===== src/rtl/smg_scan_ctrl_if.sv =====
`default_nettype none
// ============================================================================
// Module      : smg_scan_ctrl_if
// Description : Bundle of application-side data/control inputs and board-side
//               display outputs for smg_scan_ctrl.
//               master : application / board view (drives data, reads pins)
//               slave  : the scan controller itself
// Signals     : num_data[4*DIG_NUM], dp_in[DIG_NUM], load, lz_blank_en,
//               bright[4], scan_sig[DIG_NUM], smg_data[8], frame_done,
//               test_mode (only when SMG_SELFTEST_EN is defined)
// Revision    : 1.0 - initial release
// ============================================================================
interface smg_scan_ctrl_if #(
  parameter int DIG_NUM = 6
);
  logic [4*DIG_NUM-1:0] num_data;
  logic [DIG_NUM-1:0]   dp_in;
  logic                 load;
  logic                 lz_blank_en;
  logic [3:0]           bright;
`ifdef SMG_SELFTEST_EN
  logic                 test_mode;
`endif
  logic [DIG_NUM-1:0]   scan_sig;
  logic [7:0]           smg_data;
  logic                 frame_done;

  modport master (
`ifdef SMG_SELFTEST_EN
    output test_mode,
`endif
    output num_data, dp_in, load, lz_blank_en, bright,
    input  scan_sig, smg_data, frame_done
  );

  modport slave (
`ifdef SMG_SELFTEST_EN
    input  test_mode,
`endif
    input  num_data, dp_in, load, lz_blank_en, bright,
    output scan_sig, smg_data, frame_done
  );
endinterface
`default_nettype wire


===== src/rtl/smg_scan_ctrl.sv =====
`default_nettype none
// ============================================================================
// Module      : smg_scan_ctrl
// Description : Multiplexed 7-segment display scan controller. Hex decode with
//               per-digit decimal points, optional leading-zero blanking,
//               16-level PWM brightness and double-buffered value updates that
//               take effect only at frame boundaries.
// Ports       : clk        - system clock
//               rst        - synchronous reset, active-high
//               bus        - smg_scan_ctrl_if.slave (data in, load strobe,
//                            blanking enable, brightness, digit select,
//                            segment data, frame_done pulse)
// Option      : SMG_SELFTEST_EN - adds bus.test_mode (all segments lit,
//               full duty, no blanking while high)
// Revision    : 1.0 - initial release
// ============================================================================
module smg_scan_ctrl #(
  parameter int DIG_NUM      = 6,
  parameter int SCAN_CNT     = 50000,
  parameter int CNT_W        = 16,
  parameter int SEG_ACT_LOW  = 1,
  parameter int SCAN_ACT_LOW = 1
) (
  input  wire logic         clk,
  input  wire logic         rst,
  smg_scan_ctrl_if.slave    bus
);

  localparam int IDX_W = (DIG_NUM > 1) ? $clog2(DIG_NUM) : 1;
  localparam int THR_W = CNT_W + 5;

  localparam logic [CNT_W-1:0]   C_CNT_LAST  = CNT_W'(SCAN_CNT - 1);
  localparam logic [IDX_W-1:0]   C_IDX_LAST  = IDX_W'(DIG_NUM - 1);
  localparam logic [THR_W-1:0]   C_SLOT16    = THR_W'(SCAN_CNT / 16);
  localparam logic [7:0]         C_SEG_BLANK = (SEG_ACT_LOW != 0) ? 8'hFF : 8'h00;
  localparam logic [DIG_NUM-1:0] C_SCAN_OFF  = (SCAN_ACT_LOW != 0) ? {DIG_NUM{1'b1}}
                                                                   : {DIG_NUM{1'b0}};

  // Active-low segment code {dp,g,f,e,d,c,b,a}, dp off.
  function automatic logic [7:0] f_hex(input logic [3:0] n);
    case (n)
      4'h0: f_hex = 8'hC0;  4'h1: f_hex = 8'hF9;
      4'h2: f_hex = 8'hA4;  4'h3: f_hex = 8'hB0;
      4'h4: f_hex = 8'h99;  4'h5: f_hex = 8'h92;
      4'h6: f_hex = 8'h82;  4'h7: f_hex = 8'hF8;
      4'h8: f_hex = 8'h80;  4'h9: f_hex = 8'h90;
      4'hA: f_hex = 8'h88;  4'hB: f_hex = 8'h83;
      4'hC: f_hex = 8'hC6;  4'hD: f_hex = 8'hA1;
      4'hE: f_hex = 8'h86;  default: f_hex = 8'h8E;
    endcase
  endfunction

  // State
  logic [CNT_W-1:0]     cnt_q,      cnt_d;
  logic [IDX_W-1:0]     idx_q,      idx_d;
  logic [4*DIG_NUM-1:0] pend_num_q, pend_num_d;
  logic [DIG_NUM-1:0]   pend_dp_q,  pend_dp_d;
  logic                 pend_vld_q, pend_vld_d;
  logic [4*DIG_NUM-1:0] act_num_q,  act_num_d;
  logic [DIG_NUM-1:0]   act_dp_q,   act_dp_d;
  logic                 fdone_q,    fdone_d;
  logic [DIG_NUM-1:0]   scan_q,     scan_d;
  logic [7:0]           seg_q,      seg_d;

  // Combinational helpers
  logic                 w_tick;
  logic                 w_bound;
  logic                 w_on;
  logic                 w_test;
  logic [THR_W-1:0]     w_thr;
  logic                 w_hi_zero;
  logic [3:0]           w_sel_nib;
  logic                 w_sel_dp;
  logic                 w_sel_blank;
  logic [7:0]           w_seg_low;
  logic [DIG_NUM-1:0]   w_onehot;

`ifdef SMG_SELFTEST_EN
  assign w_test = bus.test_mode;
`else
  assign w_test = 1'b0;
`endif

  always_comb begin
    // Slot timing
    w_tick  = (cnt_q == C_CNT_LAST);
    w_bound = w_tick && (idx_q == C_IDX_LAST);
    cnt_d   = w_tick ? '0 : cnt_q + CNT_W'(1);
    idx_d   = idx_q;
    if (w_tick) begin
      idx_d = (idx_q == C_IDX_LAST) ? '0 : idx_q + IDX_W'(1);
    end

    // Double buffer: the boundary transfer reads pending as it was before this
    // edge; a load in the same cycle then refills pending for the next frame.
    pend_num_d = pend_num_q;
    pend_dp_d  = pend_dp_q;
    pend_vld_d = pend_vld_q;
    act_num_d  = act_num_q;
    act_dp_d   = act_dp_q;
    if (w_bound && pend_vld_q) begin
      act_num_d  = pend_num_q;
      act_dp_d   = pend_dp_q;
      pend_vld_d = 1'b0;
    end
    if (bus.load) begin
      pend_num_d = bus.num_data;
      pend_dp_d  = bus.dp_in;
      pend_vld_d = 1'b1;
    end
    fdone_d = w_bound;

    // Brightness window: first (bright+1)/16 of each slot is lit.
    w_thr = ({{CNT_W{1'b0}}, 1'b0, bus.bright} + THR_W'(1)) * C_SLOT16;
    w_on  = ({5'b0, cnt_q} < w_thr) || w_test;

    // Walk from the most significant digit down so w_hi_zero holds "this digit
    // and every higher one is zero" at the point the current digit is reached.
    w_hi_zero   = 1'b1;
    w_sel_nib   = 4'h0;
    w_sel_dp    = 1'b0;
    w_sel_blank = 1'b0;
    for (int k = DIG_NUM - 1; k >= 0; k--) begin
      w_hi_zero = w_hi_zero && (act_num_q[4*k +: 4] == 4'h0);
      if (idx_q == IDX_W'(k)) begin
        w_sel_nib   = act_num_q[4*k +: 4];
        w_sel_dp    = act_dp_q[k];
        w_sel_blank = w_hi_zero && (k != 0);
      end
    end

    w_seg_low = (bus.lz_blank_en && w_sel_blank) ? 8'hFF : f_hex(w_sel_nib);
    if (w_sel_dp) begin
      w_seg_low[7] = 1'b0;
    end
    if (w_test) begin
      w_seg_low = 8'h00;
    end

    w_onehot = DIG_NUM'(1) << idx_q;

    // Both pin groups are registered from the same state so they switch together.
    if (w_on) begin
      scan_d = (SCAN_ACT_LOW != 0) ? ~w_onehot : w_onehot;
      seg_d  = (SEG_ACT_LOW != 0) ? w_seg_low : ~w_seg_low;
    end else begin
      scan_d = C_SCAN_OFF;
      seg_d  = C_SEG_BLANK;
    end
  end

  always_ff @(posedge clk) begin
    if (rst) begin
      cnt_q      <= '0;
      idx_q      <= '0;
      pend_num_q <= '0;
      pend_dp_q  <= '0;
      pend_vld_q <= 1'b0;
      act_num_q  <= '0;
      act_dp_q   <= '0;
      fdone_q    <= 1'b0;
      scan_q     <= C_SCAN_OFF;
      seg_q      <= C_SEG_BLANK;
    end else begin
      cnt_q      <= cnt_d;
      idx_q      <= idx_d;
      pend_num_q <= pend_num_d;
      pend_dp_q  <= pend_dp_d;
      pend_vld_q <= pend_vld_d;
      act_num_q  <= act_num_d;
      act_dp_q   <= act_dp_d;
      fdone_q    <= fdone_d;
      scan_q     <= scan_d;
      seg_q      <= seg_d;
    end
  end

  assign bus.scan_sig   = scan_q;
  assign bus.smg_data   = seg_q;
  assign bus.frame_done = fdone_q;

endmodule
`default_nettype wire

===== src/flat_wrapper.sv =====
// flat-port wrapper written by rule: the top's interface ports become plain ports
module smg_scan_ctrl_flat 
#(
  parameter int DIG_NUM      = 6,
  parameter int SCAN_CNT     = 50000,
  parameter int CNT_W        = 16,
  parameter int SEG_ACT_LOW  = 1,
  parameter int SCAN_ACT_LOW = 1
)
  (clk, rst, bus_num_data, bus_dp_in, bus_load, bus_lz_blank_en, bus_bright, bus_scan_sig, bus_smg_data, bus_frame_done);
  smg_scan_ctrl_if #(.DIG_NUM(DIG_NUM)) bus_i ();
  input  wire logic clk;
  input  wire logic rst;
  input wire logic [$bits(bus_i.num_data)-1:0] bus_num_data;
  input wire logic [$bits(bus_i.dp_in)-1:0] bus_dp_in;
  input wire logic [$bits(bus_i.load)-1:0] bus_load;
  input wire logic [$bits(bus_i.lz_blank_en)-1:0] bus_lz_blank_en;
  input wire logic [$bits(bus_i.bright)-1:0] bus_bright;
  output wire logic [$bits(bus_i.scan_sig)-1:0] bus_scan_sig;
  output wire logic [$bits(bus_i.smg_data)-1:0] bus_smg_data;
  output wire logic [$bits(bus_i.frame_done)-1:0] bus_frame_done;
  assign bus_i.num_data = bus_num_data;
  assign bus_i.dp_in = bus_dp_in;
  assign bus_i.load = bus_load;
  assign bus_i.lz_blank_en = bus_lz_blank_en;
  assign bus_i.bright = bus_bright;
  assign bus_scan_sig = bus_i.scan_sig;
  assign bus_smg_data = bus_i.smg_data;
  assign bus_frame_done = bus_i.frame_done;
  smg_scan_ctrl #(.DIG_NUM(DIG_NUM), .SCAN_CNT(SCAN_CNT), .CNT_W(CNT_W), .SEG_ACT_LOW(SEG_ACT_LOW), .SCAN_ACT_LOW(SCAN_ACT_LOW)) u_core (.clk(clk), .rst(rst), .bus(bus_i));
endmodule

===== config.mk =====
export PLATFORM = ihp-sg13g2
export DESIGN_NAME = smg_scan_ctrl_flat
export DESIGN_NICKNAME = d
export VERILOG_FILES = /design/src/rtl/smg_scan_ctrl_if.sv /design/src/rtl/smg_scan_ctrl.sv /design/src/flat_wrapper.sv
export SDC_FILE = /design/constraint.sdc
export NUM_CORES = 1
export LEC_CHECK = 0
export BUFFER_PORTS_ARGS = -buffer_cell sg13g2_buf_4
export CORE_MARGIN = 20
export CORE_UTILIZATION = 35
export CTS_BUF_LIST = sg13g2_buf_4
export DETAILED_ROUTE_END_ITERATION = 7
export PLACE_DENSITY = 0.51
export REMOVE_ABC_BUFFERS = 1
export SYNTH_ARGS = -nofsm -noshare
export SYNTH_HDL_FRONTEND = slang
export SYNTH_SLANG_ARGS = --single-unit

===== constraint.sdc =====
create_clock -name clk -period 2.7 [get_ports clk]
set_clock_uncertainty 0.15 [all_clocks]
set_input_delay 0.54 -clock clk [delete_from_list [all_inputs] [get_ports clk]]
set_output_delay 0.54 -clock clk [all_outputs]
set_load 0.005 [all_outputs]

===== ihp-sg13g2_excerpts/config.mk =====
# Excerpt of ihp-sg13g2/config.mk
# A value set with ?= is a default, which the design's own settings replace.
export DONT_USE_CELLS += \
sg13g2_lgcp_1 \
sg13g2_sighold \
sg13g2_slgcp_1 \
sg13g2_dfrbp_2
export CORE_MARGIN ?= 17.5
export PLACE_DENSITY ?= 0.65
export MIN_ROUTING_LAYER    ?= Metal2
export MAX_ROUTING_LAYER    ?= Metal5

===== ihp-sg13g2_excerpts/tech.lef =====
# Excerpt of ihp-sg13g2/lef/sg13g2_tech.lef
LAYER Metal1
  TYPE ROUTING ;
  DIRECTION HORIZONTAL ;
  PITCH 0.42 ;
  WIDTH 0.16 ;
END Metal1
LAYER Metal2
  TYPE ROUTING ;
  DIRECTION VERTICAL ;
  PITCH 0.48 ;
  WIDTH 0.20 ;
END Metal2
LAYER Metal3
  TYPE ROUTING ;
  DIRECTION HORIZONTAL ;
  PITCH 0.42 ;
  WIDTH 0.20 ;
END Metal3
LAYER Metal4
  TYPE ROUTING ;
  DIRECTION VERTICAL ;
  PITCH 0.48 ;
  WIDTH 0.20 ;
END Metal4
LAYER Metal5
  TYPE ROUTING ;
  DIRECTION HORIZONTAL ;
  PITCH 0.42 ;
  WIDTH 0.20 ;
END Metal5
# Excerpt of ihp-sg13g2/lef/sg13g2_stdcell.lef
SITE CoreSite
  CLASS CORE ;
  SIZE 0.48 BY 3.78 ;
END CoreSite

===== ihp-sg13g2_excerpts/setRC.tcl =====
# Excerpt of ihp-sg13g2/setRC.tcl
# kohm/um and pF/um, for estimates until the routed wires are extracted.
set_layer_rc -layer Metal2 -resistance 2.53519E-03 -capacitance 1.69121E-04
set_layer_rc -layer Metal3 -resistance 1.54329E-03 -capacitance 1.82832E-04
set_layer_rc -layer Metal4 -resistance 6.31424E-04 -capacitance 1.66454E-04
set_layer_rc -layer Metal5 -resistance 6.84051E-04 -capacitance 8.57431E-05
set_wire_rc -signal -resistance 2.07259E-03 -capacitance 1.73072E-04
set_wire_rc -clock -resistance 2.48603E-03 -capacitance 1.44812E-04

===== ihp-sg13g2_excerpts/cells.lib =====
/* Parts of the Liberty data used for synthesis and timing (excerpt, values as in the source). It
   holds, for a selection of cell families, the type with the most total area after synthesis of the
   first run. Some cells of the worst setup path after synthesis of the first run are included. Some
   of that path's arcs have their delay table, with only the index points near the path's slews and
   loads. Of an arc's conditions, only those that set its delay on the path are kept. The other
   tables are samples, cut to their first index points. Everything else is left out. */
/* ihp-sg13g2/lib/sg13g2_stdcell_typ_1p20V_25C.lib */
library (sg13g2_stdcell_typ_1p20V_25C) {
  delay_model : table_lookup;
  capacitive_load_unit (1,pf);
  leakage_power_unit : "1pW";
  time_unit : "1ns";
  voltage_unit : "1V";
  input_threshold_pct_fall : 50;
  input_threshold_pct_rise : 50;
  nom_temperature : 25;
  nom_voltage : 1.2;
  output_threshold_pct_fall : 50;
  output_threshold_pct_rise : 50;
  slew_lower_threshold_pct_fall : 20;
  slew_lower_threshold_pct_rise : 20;
  slew_upper_threshold_pct_fall : 80;
  slew_upper_threshold_pct_rise : 80;
  operating_conditions (sg13g2_stdcell_typ_1p20V_25C) {
    process : 1;
    temperature : 25;
    voltage : 1.2;
  }
  lu_table_template (TIMING_DELAY_7x7ds1) {
    variable_1 : input_net_transition;
    variable_2 : total_output_net_capacitance;
  }
  power_lut_template (passive_POWER_7x1ds1) {
    variable_1 : input_transition_time;
  }
  cell (sg13g2_a21o_1) {
    area : 12.7008;
    pin (X) {
      direction : "output";
      function : "((A1*A2)+B1)";
      max_capacitance : 0.3;
      timing () {
        related_pin : "A1";
        timing_sense : positive_unate;
        timing_type : combinational;
        when : "!B1";
        cell_fall (TIMING_DELAY_7x7ds1) {
          index_1 ("0.0186, 0.0966");
          index_2 ("0.001, 0.0234, 0.039");
          values ( \
            "0.0920313, 0.15567, 0.191379", \
            "0.121914, 0.18623, 0.222115" \
          );
        }
      }
    }
    pin (A1) {
      direction : "input";
      capacitance : 0.00271758;
      rise_capacitance : 0.00270998;
      fall_capacitance : 0.00272519;
    }
    pin (A2) {
      direction : "input";
      capacitance : 0.00280734;
      rise_capacitance : 0.00285139;
      fall_capacitance : 0.00276328;
    }
    pin (B1) {
      direction : "input";
      capacitance : 0.00263163;
      rise_capacitance : 0.00269596;
      fall_capacitance : 0.00256731;
    }
  }
  cell (sg13g2_a21oi_1) {
    area : 9.072;
    cell_leakage_power : 114.477;
    pin (Y) {
      direction : "output";
      function : "!((A1*A2)+B1)";
      max_capacitance : 0.3;
    }
    pin (A1) {
      direction : "input";
      capacitance : 0.00301392;
      rise_capacitance : 0.00298592;
      fall_capacitance : 0.00304192;
    }
    pin (A2) {
      direction : "input";
      capacitance : 0.00304949;
      rise_capacitance : 0.00309582;
      fall_capacitance : 0.00300316;
    }
    pin (B1) {
      direction : "input";
      capacitance : 0.00287829;
      rise_capacitance : 0.0029488;
      fall_capacitance : 0.00280779;
    }
  }
  cell (sg13g2_buf_2) {
    area : 9.072;
    pin (X) {
      direction : "output";
      function : "A";
      max_capacitance : 0.6;
      timing () {
        related_pin : "A";
        timing_sense : positive_unate;
        timing_type : combinational;
        cell_rise (TIMING_DELAY_7x7ds1) {
          index_1 ("0.0186, 0.0966");
          index_2 ("0.001, 0.0468, 0.078");
          values ( \
            "0.0560683, 0.126202, 0.169967", \
            "0.0935084, 0.164723, 0.20844" \
          );
        }
      }
    }
    pin (A) {
      direction : "input";
      capacitance : 0.00261926;
      rise_capacitance : 0.002663;
      fall_capacitance : 0.00257552;
    }
  }
  cell (sg13g2_dfrbpq_1) {
    area : 48.9888;
    cell_leakage_power : 510.516;
    pin (Q) {
      direction : "output";
      function : "IQ";
      max_capacitance : 0.3;
    }
    pin (CLK) {
      direction : "input";
      capacitance : 0.00276968;
      rise_capacitance : 0.00296935;
      fall_capacitance : 0.00253673;
      internal_power () {
        rise_power (passive_POWER_7x1ds1) {
          index_1 ("0.0186, 0.0966, 0.174");
          values ( \
            "0.0110468, 0.0106605, 0.0106869" \
          );
        }
      }
    }
    pin (D) {
      direction : "input";
      capacitance : 0.00141962;
      rise_capacitance : 0.00140953;
      fall_capacitance : 0.00142972;
    }
    pin (RESET_B) {
      direction : "input";
      capacitance : 0.00508666;
      rise_capacitance : 0.00509659;
      fall_capacitance : 0.00507838;
    }
    ff (IQ,IQN) {
      clear : "RESET_B'";
      clocked_on : "CLK";
      next_state : "D";
    }
  }
  cell (sg13g2_nand2_1) {
    area : 7.2576;
    cell_leakage_power : 81.2456;
    pin (Y) {
      direction : "output";
      function : "!(A*B)";
      max_capacitance : 0.3;
    }
    pin (A) {
      direction : "input";
      capacitance : 0.00288593;
      rise_capacitance : 0.00292764;
      fall_capacitance : 0.00284422;
    }
    pin (B) {
      direction : "input";
      capacitance : 0.00297812;
      rise_capacitance : 0.00309603;
      fall_capacitance : 0.0028602;
    }
  }
  cell (sg13g2_nand4_1) {
    area : 10.8864;
    pin (Y) {
      direction : "output";
      function : "!(A*B*C*D)";
      max_capacitance : 0.3;
      timing () {
        related_pin : "A";
        timing_sense : negative_unate;
        timing_type : combinational;
        cell_fall (TIMING_DELAY_7x7ds1) {
          index_1 ("0.0186, 0.0966");
          index_2 ("0.001, 0.0234");
          values ( \
            "0.0571422, 0.23621", \
            "0.0832838, 0.269501" \
          );
        }
      }
    }
    pin (A) {
      direction : "input";
      capacitance : 0.00287103;
      rise_capacitance : 0.00290247;
      fall_capacitance : 0.00283958;
    }
    pin (B) {
      direction : "input";
      capacitance : 0.00301034;
      rise_capacitance : 0.00310698;
      fall_capacitance : 0.00291369;
    }
    pin (C) {
      direction : "input";
      capacitance : 0.00302907;
      rise_capacitance : 0.00313842;
      fall_capacitance : 0.00291972;
    }
    pin (D) {
      direction : "input";
      capacitance : 0.00299934;
      rise_capacitance : 0.00312127;
      fall_capacitance : 0.00287742;
    }
  }
  cell (sg13g2_nor2_1) {
    area : 7.2576;
    cell_leakage_power : 82.9235;
    pin (Y) {
      direction : "output";
      function : "!(A+B)";
      max_capacitance : 0.3;
      timing () {
        related_pin : "B";
        timing_sense : negative_unate;
        timing_type : combinational;
        cell_fall (TIMING_DELAY_7x7ds1) {
          index_1 ("0.0186, 0.0966, 0.174");
          index_2 ("0.001, 0.0234, 0.039");
          values ( \
            "0.0219387, 0.0737406, 0.108211", \
            "0.0431965, 0.119781, 0.157191", \
            "0.0545436, 0.154157, 0.198188" \
          );
        }
      }
    }
    pin (A) {
      direction : "input";
      capacitance : 0.00304068;
      rise_capacitance : 0.00301218;
      fall_capacitance : 0.00306918;
    }
    pin (B) {
      direction : "input";
      capacitance : 0.00291906;
      rise_capacitance : 0.00299277;
      fall_capacitance : 0.00284534;
    }
  }
  cell (sg13g2_or4_1) {
    area : 14.5152;
    pin (X) {
      direction : "output";
      function : "(A+B+C+D)";
      max_capacitance : 0.3;
      timing () {
        related_pin : "B";
        timing_sense : positive_unate;
        timing_type : combinational;
        cell_fall (TIMING_DELAY_7x7ds1) {
          index_1 ("0.0186, 0.0966");
          index_2 ("0.001, 0.0234");
          values ( \
            "0.181325, 0.268258", \
            "0.207851, 0.294941" \
          );
        }
      }
    }
    pin (A) {
      direction : "input";
      capacitance : 0.00258785;
      rise_capacitance : 0.00260102;
      fall_capacitance : 0.00257468;
    }
    pin (B) {
      direction : "input";
      capacitance : 0.00249715;
      rise_capacitance : 0.00253225;
      fall_capacitance : 0.00246206;
    }
    pin (C) {
      direction : "input";
      capacitance : 0.00246439;
      rise_capacitance : 0.00251537;
      fall_capacitance : 0.00241342;
    }
    pin (D) {
      direction : "input";
      capacitance : 0.00238229;
      rise_capacitance : 0.00248657;
      fall_capacitance : 0.00227801;
    }
  }
}

# ---- Word level (Yosys, flattened, before mapping)
# Memories as Yosys holds them, arrays and structs flattened.
# Cells that the tools add are included.
# Widths: inputs -> output; s select.
dict set report totals {
  word_cells 66
  romBits 112
  register_bits 95
  input_bits 38
  out_inout_bits 15
  mem_count 1
}
dict set report classes {
  n_reduce_logical 17
  order_cmp 1
  n_eq_ne 6
  multipliers 1
  n_bitwise 2
  muxes 23
  add_sub_neg 3
  n_shift 1
}
# name depth word_bits rd rd_clocked_by_memory_dff wr line_no
set mem_list {}
lappend mem_list {{(name not given)} 16 7 1 0 0 smg_scan_ctrl.sv:41} ;# case (n)
# operator count
set op_table {}
lappend op_table {{$mux 4} 6}
lappend op_table {{$lt 16x21->1} 1}
lappend op_table {{$mul 21x12->21 const B} 1}
lappend op_table {{$logic_not 4->1} 5}
lappend op_table {{$add 16x1->16 const B} 1}
lappend op_table {{$eq 16x16->1 const B} 1}
lappend op_table {{$mux 1} 15}
lappend op_table {{$mux 8} 1}
lappend op_table {{$logic_and 1x1->1} 7}
lappend op_table {{$eq 3x2->1 const B} 2}
lappend op_table {{$eq 3x3->1 const B} 2}
lappend op_table {{$not 6->6} 1}
lappend op_table {{$shl 1x3->6 const A} 1}
lappend op_table {{$add 4x1->5 const B} 1}
lappend op_table {{$reduce_or 2->1} 2}
lappend op_table {{$add 3x1->3 const B} 1}
lappend op_table {{$eq 3x1->1 const B} 1}
lappend op_table {{$logic_not 3->1} 1}
lappend op_table {{$mux 3} 1}
lappend op_table {{$reduce_or 3->1} 1}
lappend op_table {{$reduce_bool 2->1} 1}
lappend op_table {{$not 1->1} 1}

# ---- Logic depth before layout (Yosys ltp)
# Gate-level depths: netlist of the first run.
dict set report logic_depth {
  word_depth 10
  ltp_mapped 12
}

# ---- Worst setup path before layout of the first run
# No wires, ideal clock.
dict set report synth_path {
  path_type {input to register}
  from {in bus_bright[1]}
  to {reg u_core.seg_q[2], in the netlist u_core.bus.smg_data[2]}
  cell_stages 11
  t_arrival_ns 1.587
  setup_slack_ns 0.830
  required_ns 2.417
  n_path_buf 3
  path_cell_list {buf_2 -> buf_8 -> nand2b_1 -> nor2_1 -> or4_1 -> a21o_1 -> a22oi_1 -> o21ai_1 -> a21oi_2 -> buf_2 -> nand4_1}
}
dict set report synth_via {
  elab_chain_len 5
}
# element line_no
set synth_lines {}
lappend synth_lines {{from (decl)} flat_wrapper.sv:18} ;# input wire logic [$bits(bus_i.bright)-1:0] bus_bright;
lappend synth_lines {{$add 4x1->5} smg_scan_ctrl.sv:114} ;# w_thr = ({{CNT_W{1'b0}}, 1'b0, bus.bright} + THR_W'(1)) * C_SLOT16;
lappend synth_lines {{$mul 21x12->21} smg_scan_ctrl.sv:114}
lappend synth_lines {{$lt 16x21->1} smg_scan_ctrl.sv:115} ;# w_on = ({5'b0, cnt_q} < w_thr) || w_test;
lappend synth_lines {{$not 1->1 (no line)} -}
lappend synth_lines {{$reduce_or 3->1 (no line)} -}
lappend synth_lines {{to (signal assigned)} smg_scan_ctrl.sv:174} ;# seg_q <= seg_d;
lappend synth_lines {{to (decl)} smg_scan_ctrl.sv:63} ;# logic [7:0] seg_q, seg_d;
# No other way between the ends.
# A chain may end at the register's enable or synchronous reset.

# ---- Worst setup path after layout of the first run
dict set report layout_path {
  from {reg u_core.cnt_q[14]}
  to {reg u_core.act_num_q[11]}
}
dict set report layout_via {
  elab_chain_len 3
}
# element line_no
set layout_lines {}
lappend layout_lines {{from (decl)} smg_scan_ctrl.sv:54} ;# logic [CNT_W-1:0] cnt_q, cnt_d;
lappend layout_lines {{from (signal assigned)} smg_scan_ctrl.sv:165} ;# cnt_q <= cnt_d;
lappend layout_lines {{$eq 16x16->1} smg_scan_ctrl.sv:86} ;# w_tick = (cnt_q == C_CNT_LAST);
lappend layout_lines {{$logic_and 1x1->1} smg_scan_ctrl.sv:87} ;# w_bound = w_tick && (idx_q == C_IDX_LAST);
lappend layout_lines {{$logic_and 1x1->1} smg_scan_ctrl.sv:101} ;# if (w_bound && pend_vld_q) begin
lappend layout_lines {{to (signal assigned)} smg_scan_ctrl.sv:170} ;# act_num_q <= act_num_d;
lappend layout_lines {{to (decl)} smg_scan_ctrl.sv:59} ;# logic [4*DIG_NUM-1:0] act_num_q, act_num_d;
# No other way between the ends.

# ---- Use of the excerpt's cells after synthesis of the first run
# cell_type count area_um2
set synth_cell_usage {}
lappend synth_cell_usage {dfrbpq_1 95 4653.9}
lappend synth_cell_usage {nand2_1 153 1110.4}
lappend synth_cell_usage {a21oi_1 80 725.8}
lappend synth_cell_usage {nor2_1 45 326.6}
lappend synth_cell_usage {buf_2 22 199.6}
lappend synth_cell_usage {nand4_1 9 98.0}
lappend synth_cell_usage {or4_1 2 29.0}
lappend synth_cell_usage {a21o_1 2 25.4}
lappend synth_cell_usage {{other types (29)} 229 2526.9}
lappend synth_cell_usage {{all cells} 637 9695.6}

# ---- Worst setup path after synthesis of the first run, arc by arc
# No wires, ideal clock.
dict set report synth_path_start {
  path_type {input to register}
  input_arrival_ns 0.5400
}
# cell_type arc edges in_slew_ns fanout load_pF cell_delay_ns out_arrival_ns
set synth_path_arcs {}
lappend synth_path_arcs {buf_2 {A -> X} {rise -> rise} 0.0000 5 0.0223 0.0797 0.6197}
lappend synth_path_arcs {buf_8 {A -> X} {rise -> rise} 0.0559 10 0.0329 0.0865 0.7062}
lappend synth_path_arcs {nand2b_1 {A_N -> Y} {rise -> rise} 0.0314 2 0.0061 0.0724 0.7787}
lappend synth_path_arcs {nor2_1 {B -> Y} {rise -> fall} 0.0398 1 0.0025 0.0315 0.8102}
lappend synth_path_arcs {or4_1 {B -> X} {fall -> fall} 0.0288 2 0.0052 0.2011 1.0113}
lappend synth_path_arcs {a21o_1 {A1 -> X} {fall -> fall} 0.0491 1 0.0029 0.1092 1.1205}
lappend synth_path_arcs {a22oi_1 {B1 -> Y} {fall -> rise} 0.0276 1 0.0035 0.0755 1.1960}
lappend synth_path_arcs {o21ai_1 {A2 -> Y} {rise -> fall} 0.0710 1 0.0059 0.0772 1.2732}
lappend synth_path_arcs {a21oi_2 {A1 -> Y} {fall -> rise} 0.0634 5 0.0151 0.1000 1.3732}
lappend synth_path_arcs {buf_2 {A -> X} {rise -> rise} 0.0926 10 0.0293 0.1356 1.5087}
lappend synth_path_arcs {nand4_1 {A -> Y} {rise -> fall} 0.0716 1 0.0014 0.0784 1.5872}
dict set report synth_path_end {
  t_arrival_ns 1.5872
  required_ns 2.4167
  setup_slack_ns 0.8295
}

==> impl_metrics.env, run 1 <==
export IMPL_gr_total_overflow=0
export IMPL_slowest_delay_ps=280
export IMPL_cp_slowest_cell="and3_1"
export IMPL_place_hpwl_um=14700
export IMPL_wl_metal3_um=7980
export IMPL_rsz0062_at_grt="false"
export IMPL_p_int_mw=2.21
export IMPL_antenna_found_initial=0
export IMPL_yosys_register_bits=95
export IMPL_min_path_type="reg2reg"
export IMPL_yosys_area_top_type="dfrbpq_1"
export IMPL_critPathArrivalTime_ps=2150
export IMPL_maxCapViolCount=0
export IMPL_fill_cells=1740
export IMPL_ys_seq_area_frac=0.480
export IMPL_grt_pass1_wl_um=29300
export IMPL_final_antenna_net_count=0
export IMPL_violations="max-fanout violations"
export IMPL_p_leak_nw=1020
export IMPL_io_pins=53
export IMPL_multi_input_area_sq_um=4300
export IMPL_critPathLaunchType="flip-flop"
export IMPL_end_kind="flip-flop"
export IMPL_dr_total_vias=4484
export IMPL_wl_per_cell_um=23.4
export IMPL_die_area_sq_um=42600
export IMPL_status="finished with violations"
export IMPL_cts_buffers=17
export IMPL_drt_pass1_iterations=4
export IMPL_grt_pass1_vias=4554
export IMPL_h_tree_depth=4
export IMPL_clk_path_buf_depth=2
export IMPL_cts_tree="done"
export IMPL_hold_path_startpoint="u_core.pend_dp_q[0]"
export IMPL_synth_main_ff_cell="dfrbpq_1"
export IMPL_p_sw_frac=0.153
export IMPL_grt_util_all_layers=0.0601
export IMPL_placementRows=43
export IMPL_max_slew_margin=0.801
export IMPL_hold_end="u_core.act_dp_q[0]"
export IMPL_maxSlewViolCount=0
export IMPL_tns_ps=0
export IMPL_clk_latency_ps=300
export IMPL_seq_power_share=0.737
export IMPL_cpMostUsedCell="and3_1"
export IMPL_worst_ep_required_time_ps=2720
export IMPL_synth_distinct_cells=37
export IMPL_core_area_sq_um=27000
export IMPL_drive_above_1_share=0.0947
export IMPL_path_class="reg2reg"
export IMPL_io_buffer_count=52
export IMPL_cellPowerDensity_nw_per_um2=235
export IMPL_die_w_um=206
export IMPL_diodes=0
export IMPL_wl_metal2_um=10200
export IMPL_comb_power_share=0.061
export IMPL_yosysTopAreaCellShare=0.480
export IMPL_drv_fanout=1
export IMPL_pwr_share_clk=0.202
export IMPL_cts_setup_buffers=0
export IMPL_wl_metal4_um=331
export IMPL_fin_hold_ws_ps=148
export IMPL_clk_pin_slew_ps=50
export IMPL_drc=0
export IMPL_seqCellArea_sq_um=4650
export IMPL_ir_drop_mv=3.97
export IMPL_regToRegEndpoint="u_core.act_num_q[11]"
export IMPL_synth_area_leaders="dfrbpq_1 (48%), nand2_1 (11%), a21oi_1 (7.5%), nor2_1 (3.4%), o21ai_1 (2.7%)"
export IMPL_start_util=0.359
export IMPL_path_cells="inv_1 > nor4_1 > and3_1 > and3_1 > and3_1 > buf_1 > buf_1 > nand2_1 > a21oi_1"
export IMPL_synthMostInstantiatedCell="nand2_1"
export IMPL_hold_viol_final=0
export IMPL_cts_root_buf="buf_4"
export IMPL_tap_cells=0
export IMPL_drt_initial_drc_count=276
export IMPL_cts_sinks=95
export IMPL_wirelength_um=18500
export IMPL_hold_path_depth=2
export IMPL_ys_warn_count=1
export IMPL_via_per_inst=5.66
export IMPL_min_period_over_period=0.788
export IMPL_reg2reg_slack_ps=570
export IMPL_fp_dieH_um=206
export IMPL_worst_pin_slew_ps=499
export IMPL_crit_fanout=8
export IMPL_nNetsFinal=831
export IMPL_grt_max_degree=17
export IMPL_area_growth_syn_to_layout_pct=14.9
export IMPL_timing_fmax_mhz=470
export IMPL_syn_avg_cell_area_sq_um=15.2
export IMPL_gp_congestion=0.493
export IMPL_reg2reg_depth=9
export IMPL_synthTopCellsByCount="nand2_1 (153), dfrbpq_1 (95), a21oi_1 (80)"
export IMPL_reg2reg_from="u_core.cnt_q[14]"
export IMPL_p_sw_mw=0.400
export IMPL_final_min_clock_period_ps=2130
export IMPL_syn_inst=637
export IMPL_finalSetupViolCount=0
export IMPL_cts_hold_buf=0
export IMPL_cts_resized_gates=0
export IMPL_synth_area_sq_um=9700
## cells by family after synthesis
kind of cell	after synthesis	share of synthesized area
buffers and inverters	81	0.0754
muxes	14	0.0303
DFF	95	0.480
xor gates and xnor gates	23	0.0344
other	1	0.000749
AOI/OAI and AO/OA	136	0.136
and+or+nand+nor	287	0.243
## metrics by stage
stage                     instances  utilization  total power, mW  instance area, sq um  setup WS [ps]
after global routing            792        0.413             2.72                 11100            356
after detailed placement        774        0.403             2.11                 10900            366
final                           792        0.413             2.62                 11100            572
after global placement          774        0.403             2.11                 10900            443
after CTS                       792        0.413             2.65                 11100            498
after floorplan                 672            -             2.02                  9770            847
## area by class of cell
cell class,instances,share of cell area
timing repair buffer,102,0.100
multi-input combinational,460,0.386
tie,95,0.0619
sequential,95,0.418
clock buffer,17,0.0222
clock inverter,1,0.000489
inverter,22,0.0108
## worst max path at each step
stage,endpoint,depth (start not counted),from
finish,u_core.act_num_q[11],9,u_core.cnt_q[14]
floorplan,u_core.bus.smg_data[0],8,u_core.idx_q[0]
global route,u_core.act_num_q[17],9,u_core.cnt_q[14]
global placement,u_core.bus.scan_sig[3],11,bus_bright[1]
CTS,u_core.act_num_q[11],9,u_core.cnt_q[14]
detailed placement,u_core.bus.scan_sig[0],11,bus_bright[0]
## cells in the final DEF, fill, tap and decap left out
cell      netlist  final
nand2_1       153    153
dfrbpq_1       95     95
tiehi           1     95
a21oi_1        80     80
buf_4           4     69
buf_1          26     50
nor2_1         45     45
o21ai_1        29     29
inv_1          22     23
nand3_1        18     18
xnor2_1        18     18
a22oi_1        15     15
mux2_1         12     12
and2_1         11     11
nand2b_1       10     10
a221oi_1        9      9
nand4_1         9      9
nor4_1          8      8
or2_1           7      7
and3_1          6      6
xor2_1          5      5
nor2b_1         4      4
nand3b_1        4      4
or4_1           2      2
a21o_1          2      2
nor3_1          2      2
and4_1          2      2
mux4_1          2      2
nand2b_2        1      1
or3_1           1      1
a21oi_2         1      1
nor2b_2         1      1
and3_2          1      1
and2_2          1      1
nor2_2          1      1
## sequential cells by signal, summed over array words and instances (netlist names)
signal,count
u_core.pend_vld_q,1
u_core.bus.smg_data,8
u_core.act_dp_q,6
u_core.act_num_q,24
u_core.bus.scan_sig,6
u_core.pend_dp_q,6
u_core.bus.frame_done,1
u_core.idx_q,3
u_core.cnt_q,16
u_core.pend_num_q,24
## worst max-delay path, delay by kind of cell (launching register included)
kind	cells	cell delay, ps
flops	1	250
compound gates	1	80
simple gates	5	1030
buf+inv	3	490
## power groups by stage
stage	Sequential (mW)	Combinational, mW	Clock (mW)
after floorplan	1.95	0.0728	0
final	1.93	0.160	0.529
after global placement	1.95	0.156	0
after detailed placement	1.95	0.159	0
after CTS	1.93	0.160	0.565
after global routing	1.92	0.180	0.614
## layer usage
metal,up-vias,global-route usage,share of wire
Metal5,-,0,0
Metal1,2428,-,-
Metal2,1977,0.154,0.55
Metal4,0,0,0.018
Metal3,79,0.0935,0.43
(Power assumes the default switching activity.)
==> run 2, diff against run 1 <==
--- a/config.mk
+++ b/config.mk
@@ -5,12 +5,13 @@
 export SDC_FILE = /design/constraint.sdc
 export NUM_CORES = 1
 export LEC_CHECK = 0
+export ABC_AREA = 1
 export BUFFER_PORTS_ARGS = -buffer_cell sg13g2_buf_4
 export CORE_MARGIN = 20
 export CORE_UTILIZATION = 35
 export CTS_BUF_LIST = sg13g2_buf_4
 export DETAILED_ROUTE_END_ITERATION = 7
-export PLACE_DENSITY = 0.51
+export PLACE_DENSITY = 0.54
 export REMOVE_ABC_BUFFERS = 1
 export SYNTH_ARGS = -nofsm -noshare
 export SYNTH_HDL_FRONTEND = slang
==> constraint.sdc (replaced) <==
create_clock -name clk -period 1.8 [get_ports clk]
set_clock_uncertainty 0.15 [all_clocks]
set_input_delay 0.36 -clock clk [delete_from_list [all_inputs] [get_ports clk]]
set_output_delay 0.36 -clock clk [all_outputs]
set_load 0.005 [all_outputs]
==> run 2 against run 1 <==
  * The run still ends with max-fanout violations unresolved
  * Synthesized area decreased by 8.1%
  * Wire length decreased by 10%
  * Total power increased by 53%
  * Combinational power increased by 96%
  * Clock power increased by 49%
  * Flip-flop and latch count unchanged
==> impl_metrics.env, run 2 <==
export IMPL_min_period_over_period=0.933
export IMPL_fin_hold_ws_ps=43.8
export IMPL_gp_congestion=0.489
export IMPL_total_power_mw=3.99
export IMPL_critPathLaunchType="input pin"
export IMPL_slowest_delay_ps=130
export IMPL_grt_pass1_vias=4495
export IMPL_die_w_um=200
export IMPL_via_per_inst=5.17
export IMPL_worst_pin_slew_ps=238
export IMPL_core_area_sq_um=24700
export IMPL_min_path_type="in2reg"
export IMPL_synthTopCellsByCount="dfrbpq_1 (95), o21ai_1 (76), a21oi_1 (74)"
export IMPL_clk_path_buf_depth=2
export IMPL_cpMostUsedCell="nand2_2"
export IMPL_timing_fmax_mhz=595
export IMPL_syn_avg_cell_area_sq_um=15.5
export IMPL_placed_cells=786
export IMPL_syn_inst=576
export IMPL_clk_latency_ps=300
export IMPL_hold_viol_final=0
export IMPL_yosys_register_bits=95
export IMPL_clk_pin_slew_ps=50
export IMPL_ys_seq_area_frac=0.523
export IMPL_p_leak_nw=879
export IMPL_ir_drop_mv=4.63
export IMPL_start_util=0.361
export IMPL_yosys_area_top_type="dfrbpq_1"
export IMPL_dr_total_vias=4288
export IMPL_synth_distinct_cells=33
export IMPL_synthMostInstantiatedCell="dfrbpq_1"
export IMPL_final_min_clock_period_ps=1680
export IMPL_drive_above_1_share=0.191
export IMPL_grt_pass1_wl_um=26600
export IMPL_tap_cells=0
export IMPL_fill_cells=1551
export IMPL_drt_pass1_iterations=4
export IMPL_antenna_found_initial=0
export IMPL_critPathArrivalTime_ps=1710
export IMPL_gr_total_overflow=0
export IMPL_path_class="in2reg"
export IMPL_placementRows=41
export IMPL_final_core_util=0.458
export IMPL_wl_per_cell_um=20.1
export IMPL_io_buffer_count=52
export IMPL_synth_area_sq_um=8910
export IMPL_max_slew_margin=0.905
export IMPL_cts_tree="done"
export IMPL_tns_ps=0
export IMPL_fp_dieH_um=200
export IMPL_die_area_sq_um=39800
export IMPL_violations="max-fanout violations"
export IMPL_end_kind="flip-flop"
export IMPL_maxSlewViolCount=0
export IMPL_path_cells="buf_4 > nand3_1 > buf_2 > nand2_2 > xnor2_1 > buf_1 > nand3_1 > nand2_1 > nor2_2 > nor3_1 > nor2b_1 > nand2_2 > nand2_2 > nand2_2 > nand2_2 > nand2_2 > nand2_2 > buf_4 > nand3_1"
export IMPL_synth_area_leaders="dfrbpq_1 (52%), o21ai_1 (7.7%), a21oi_1 (7.5%), inv_1 (4.1%), nor2_1 (3.5%)"
export IMPL_reg_top3="u_core.act_num_q: 24 flops, u_core.pend_num_q: 24 flops, u_core.cnt_q: 16 flops"
export IMPL_cp_num_buf_inv=4
export IMPL_final_common_cell="buf_1"
export IMPL_drv_fanout=1
export IMPL_cts_sinks=95
export IMPL_grt_util_all_layers=0.0581
export IMPL_wirelength_um=16700
export IMPL_yosysTopAreaCellShare=0.523
export IMPL_critPathTopFamily="simple AND/OR/NAND/NOR gates"
export IMPL_place_hpwl_um=13400
export IMPL_drc=0
export IMPL_diodes=0
export IMPL_area_growth_syn_to_layout_pct=27.0
export IMPL_grt_max_degree=17
export IMPL_rsz0062_at_grt="true"
export IMPL_crit_fanout=6
export IMPL_synth_main_ff_cell="dfrbpq_1"
export IMPL_drt_initial_drc_count=119
export IMPL_cellPowerDensity_nw_per_um2=353
export IMPL_most_common_layout_cells="buf_1 (102), tiehi (95), dfrbpq_1 (91)"
export IMPL_io_pins=53
export IMPL_fin_cells=829
export IMPL_cts_buffers=17
export IMPL_ys_warn_count=1
export IMPL_status="finished with violations"
export IMPL_nNetsFinal=868
export IMPL_finalSetupViolCount=0
export IMPL_h_tree_depth=4
export IMPL_cp_slowest_cell="xnor2_1"
export IMPL_cts_root_buf="buf_4"
export IMPL_final_antenna_net_count=0
export IMPL_maxCapViolCount=0
export IMPL_worst_ep_required_time_ps=1830
## run 2: cell types whose count changed after synthesis, sizes merged, moves of 21 or more
cell / previous run / this run
nand2: 153 / 64
o21ai: 29 / 76
nor3: 2 / 23
buf: 59 / 31
inv: 22 / 75
## run 2: path summary, 6_finish.rpt
path	from	to	slack [ps]	cells after the start
worst max-delay path	bus_bright[2]	u_core.bus.smg_data[7]	120	19
worst min-delay path	rst	u_core.pend_vld_q	40	2
worst max register to register	u_core.idx_q[0]	u_core.bus.smg_data[3]	140	12
worst min register to register	u_core.cnt_q[0]	u_core.cnt_q[0]	130	1
## run 2: logic make-up (layout without fill, tap and decap cells)
kind of cell / after synthesis / count (layout) / share of synthesized area
AO/OA/AOI/OAI: 175 / 175 / 0.186
XOR/XNOR: 7 / 7 / 0.0114
buffers and inverters: 106 / 265 / 0.0821
flip-flops: 95 / 95 / 0.523
other: 1 / 95 / 0.000815
AND/OR/NAND/NOR: 192 / 192 / 0.197
## run 2: final cells by class
class                      count  area (sq um)  area share
clock buffer                  17           247      0.0218
clock inverter                 1          5.44    0.000481
inverter                      75           432      0.0382
multi-input combinational    374          3540       0.313
sequential                    95          4660       0.412
tie                           95           689      0.0610
timing repair buffer         172          1740       0.154
## run 2: timing repair
action	4_1_cts	5_1_grt
setup buffers	0	25
resized for setup	0	16
setup endpoints to repair	0	40
hold buffers	0	0
## run 2: metal layers
layer   wire length (um)  track usage  share of wire  up-vias
Metal1                 -            -              -     2414
Metal2              9260        0.145           0.56     1821
Metal3              7190       0.0931           0.43       53
Metal4               211     0.000225          0.013        0
Metal5                 0            0              0        -
## run 2: per-stage QoR
step | setup slack, ps | area [sq um]
final | 120 | 11300
after global routing | -21.6 | 11300
after CTS | 30.6 | 11000
after detailed placement | -175 | 10800
after global placement | -119 | 10800
after floorplan | -117 | 9280
## run 2: power breakdown
group	internal, mW	switching, mW
clock network	0.346	0.443
registers	2.88	0.0103
logic	0.134	0.178
## run 2: worst register-to-register path, stage delays in order, from the launching register on
cell      delay (ps)
dfrbpq_2         210
inv_2             60
nor2_1            50
inv_1             60
nor2_2            80
a22oi_1          120
nand4_1          240
buf_1            140
nor2_1           120
o21ai_1           90
nor2_1            90
a221oi_1          70
nand4_1           60
==> run 3, diff against run 2 <==
--- a/config.mk
+++ b/config.mk
@@ -11,7 +11,7 @@
 export CORE_UTILIZATION = 35
 export CTS_BUF_LIST = sg13g2_buf_4
 export DETAILED_ROUTE_END_ITERATION = 7
-export PLACE_DENSITY = 0.54
+export PLACE_DENSITY = 0.52
 export REMOVE_ABC_BUFFERS = 1
 export SYNTH_ARGS = -nofsm -noshare
 export SYNTH_HDL_FRONTEND = slang
==> constraint.sdc (replaced) <==
create_clock -name clk -period 2.1 [get_ports clk]
set_clock_uncertainty 0.15 [all_clocks]
set_input_delay 0.42 -clock clk [delete_from_list [all_inputs] [get_ports clk]]
set_output_delay 0.42 -clock clk [all_outputs]
set_load 0.005 [all_outputs]
==> run 3 against run 2 <==
  * The flow still finishes with violations (max-fanout violations)
  * Final cell count decreased by 8.8%
  * Total power is 15% lower
  * Non-clock buffer count fell by 73
  * Global-route usage barely moved
  * Critical endpoint is now u_core.bus.smg_data[1]
  * Count of clock-buffer cells in the layout did not move
  * Largest power group unchanged
  * Wire length down 3.4%
==> impl_metrics.env, run 3 (synthesis gave the netlist of run 2 again) <==
export IMPL_slowest_delay_ps=290
export IMPL_wirelength_um=16100
export IMPL_cts_hold_buf=0
export IMPL_fin_hold_ws_ps=117
export IMPL_dr_total_vias=4080
export IMPL_placed_cells=738
export IMPL_grt_pass1_wl_um=26300
export IMPL_cpMostUsedCell="nor2_1"
export IMPL_ir_drop_mv=8.66
export IMPL_place_hpwl_um=12900
export IMPL_antenna_found_initial=0
export IMPL_wl_metal4_um=83
export IMPL_hold_path_depth=2
export IMPL_hold_end="u_core.pend_vld_q"
export IMPL_die_w_um=200
export IMPL_clk_pin_slew_ps=50
export IMPL_wl_metal3_um=7230
export IMPL_reg2reg_depth=12
export IMPL_hold_path_startpoint="rst"
export IMPL_nNetsFinal=795
export IMPL_end_kind="flip-flop"
export IMPL_max_slew_margin=0.842
export IMPL_grt_pass1_vias=4268
export IMPL_diodes=0
export IMPL_violations="max-fanout violations"
export IMPL_reg_top3="u_core.act_num_q: 24 flops, u_core.pend_num_q: 24 flops, u_core.cnt_q: 16 flops"
export IMPL_final_min_clock_period_ps=1940
export IMPL_cellPowerDensity_nw_per_um2=320
export IMPL_final_antenna_net_count=0
export IMPL_min_period_over_period=0.924
export IMPL_wl_per_cell_um=21.3
export IMPL_via_per_inst=5.40
export IMPL_min_path_type="in2reg"
export IMPL_status="finished with violations"
export IMPL_reg2reg_from="u_core.idx_q[0]"
export IMPL_drc=0
export IMPL_final_cell_area_sq_um=10700
export IMPL_drt_initial_drc_count=149
export IMPL_core_area_sq_um=24700
export IMPL_cts_root_buf="buf_4"
export IMPL_area_growth_syn_to_layout_pct=19.8
export IMPL_cts_sinks=95
export IMPL_cts_setup_buffers=0
export IMPL_path_class="reg2reg"
export IMPL_cp_slowest_cell="nand4_1"
export IMPL_gp_congestion=0.489
export IMPL_start_util=0.361
export IMPL_io_pins=53
export IMPL_critPathLaunchType="flip-flop"
export IMPL_wl_metal2_um=8780
export IMPL_cts_buffers=17
export IMPL_most_common_layout_cells="dfrbpq_1 (95), tiehi (95), o21ai_1 (76)"
export IMPL_die_area_sq_um=39800
export IMPL_grt_util_all_layers=0.0579
export IMPL_path_cells="inv_2 > nor2_1 > inv_1 > nor2_2 > a22oi_1 > nand4_1 > nor2_1 > inv_2 > nor2_2 > nor2_1 > a221oi_1 > nand4_1"
export IMPL_crit_fanout=8
export IMPL_drive_above_1_share=0.176
export IMPL_grt_max_degree=17
export IMPL_io_buffer_count=52
export IMPL_hold_viol_final=0
export IMPL_tap_cells=0
export IMPL_regToRegEndpoint="u_core.bus.smg_data[1]"
export IMPL_placementRows=41
export IMPL_maxSlewViolCount=0
export IMPL_reg2reg_slack_ps=160
export IMPL_finalWorstSetupSlack_ps=160
export IMPL_finalSetupViolCount=0
export IMPL_h_tree_depth=4
export IMPL_p_leak_nw=914
export IMPL_drv_fanout=1
export IMPL_rsz0062_at_grt="false"
export IMPL_placed_area_sq_um=10400
export IMPL_clk_path_buf_depth=2
export IMPL_maxCapViolCount=0
export IMPL_fin_cells=756
export IMPL_cts_resized_gates=0
export IMPL_worst_pin_slew_ps=396
export IMPL_clk_latency_ps=310
export IMPL_worst_ep_required_time_ps=2120
export IMPL_cts_tree="done"
export IMPL_timing_fmax_mhz=516
export IMPL_place_ws_ps=-38.4
export IMPL_gr_total_overflow=0
export IMPL_fp_dieH_um=200
export IMPL_critPathArrivalTime_ps=1960
export IMPL_drt_pass1_iterations=4
==> run 3: cell count changes in the layout (fill, tap and decap cells not counted), moves of 3 or more <==
cell,previous run,this run
dfrbpq_2,4,0
buf_1,102,42
buf_2,14,3
inv_2,10,7
inv_1,65,68
dfrbpq_1,91,95
==> run 3: routing by layer <==
metal,track usage,part of all wire,vias to the layer above
Metal5,0,0,-
Metal4,0,0.0052,0
Metal3,0.0957,0.45,27
Metal2,0.141,0.55,1778
Metal1,-,-,2275
==> run 3: cell type report <==
class	instances	area [sq um]
fillers	1554	14000
clock inverters	1	5.44
multi-input cells	374	3510
clock buffers	17	247
flip-flops and latches	95	4650
inverters	75	426
repair buffers	99	1130
tie cells	95	689
==> run 3: worst max-delay path by stage <==
stage	to	slack [ps]	cells past startpoint	start
global route	u_core.bus.smg_data[1]	20	12	u_core.idx_q[0]
finish	u_core.bus.smg_data[1]	160	12	u_core.idx_q[0]
floorplan	u_core.cnt_q[8]	120	3	rst
detailed placement	u_core.bus.smg_data[4]	-40	17	bus_bright[0]
global placement	u_core.bus.smg_data[4]	60	17	bus_bright[0]
CTS	u_core.bus.smg_data[1]	200	12	u_core.idx_q[0]
==> run 3: critical path: cells and delay by family (launching register included) <==
kind                   cells  cell delay, ps
AO/OA/AOI/OAI              2             260
buffers and inverters      3             230
flip-flops                 1             220
AND/OR/NAND/NOR            7             950
==> run 3: metrics by stage <==
| step | setup TNS, ps | power (mW) | utilization |
|---|---|---|---|
| detailed placement | -109 | 2.75 | 0.422 |
| finish | 0 | 3.41 | 0.432 |
| floorplan | 0 | 2.65 | - |
| global route | 0 | 3.55 | 0.432 |
| global placement | 0 | 2.75 | 0.422 |
| CTS | 0 | 3.45 | 0.432 |
==> run 3: power breakdown <==
group	internal [mW]	total (mW)	switching (mW)
sequential	2.47	2.48	0.00854
combinational	0.0980	0.246	0.148
clock	0.297	0.690	0.392
total	2.86	3.41	0.548
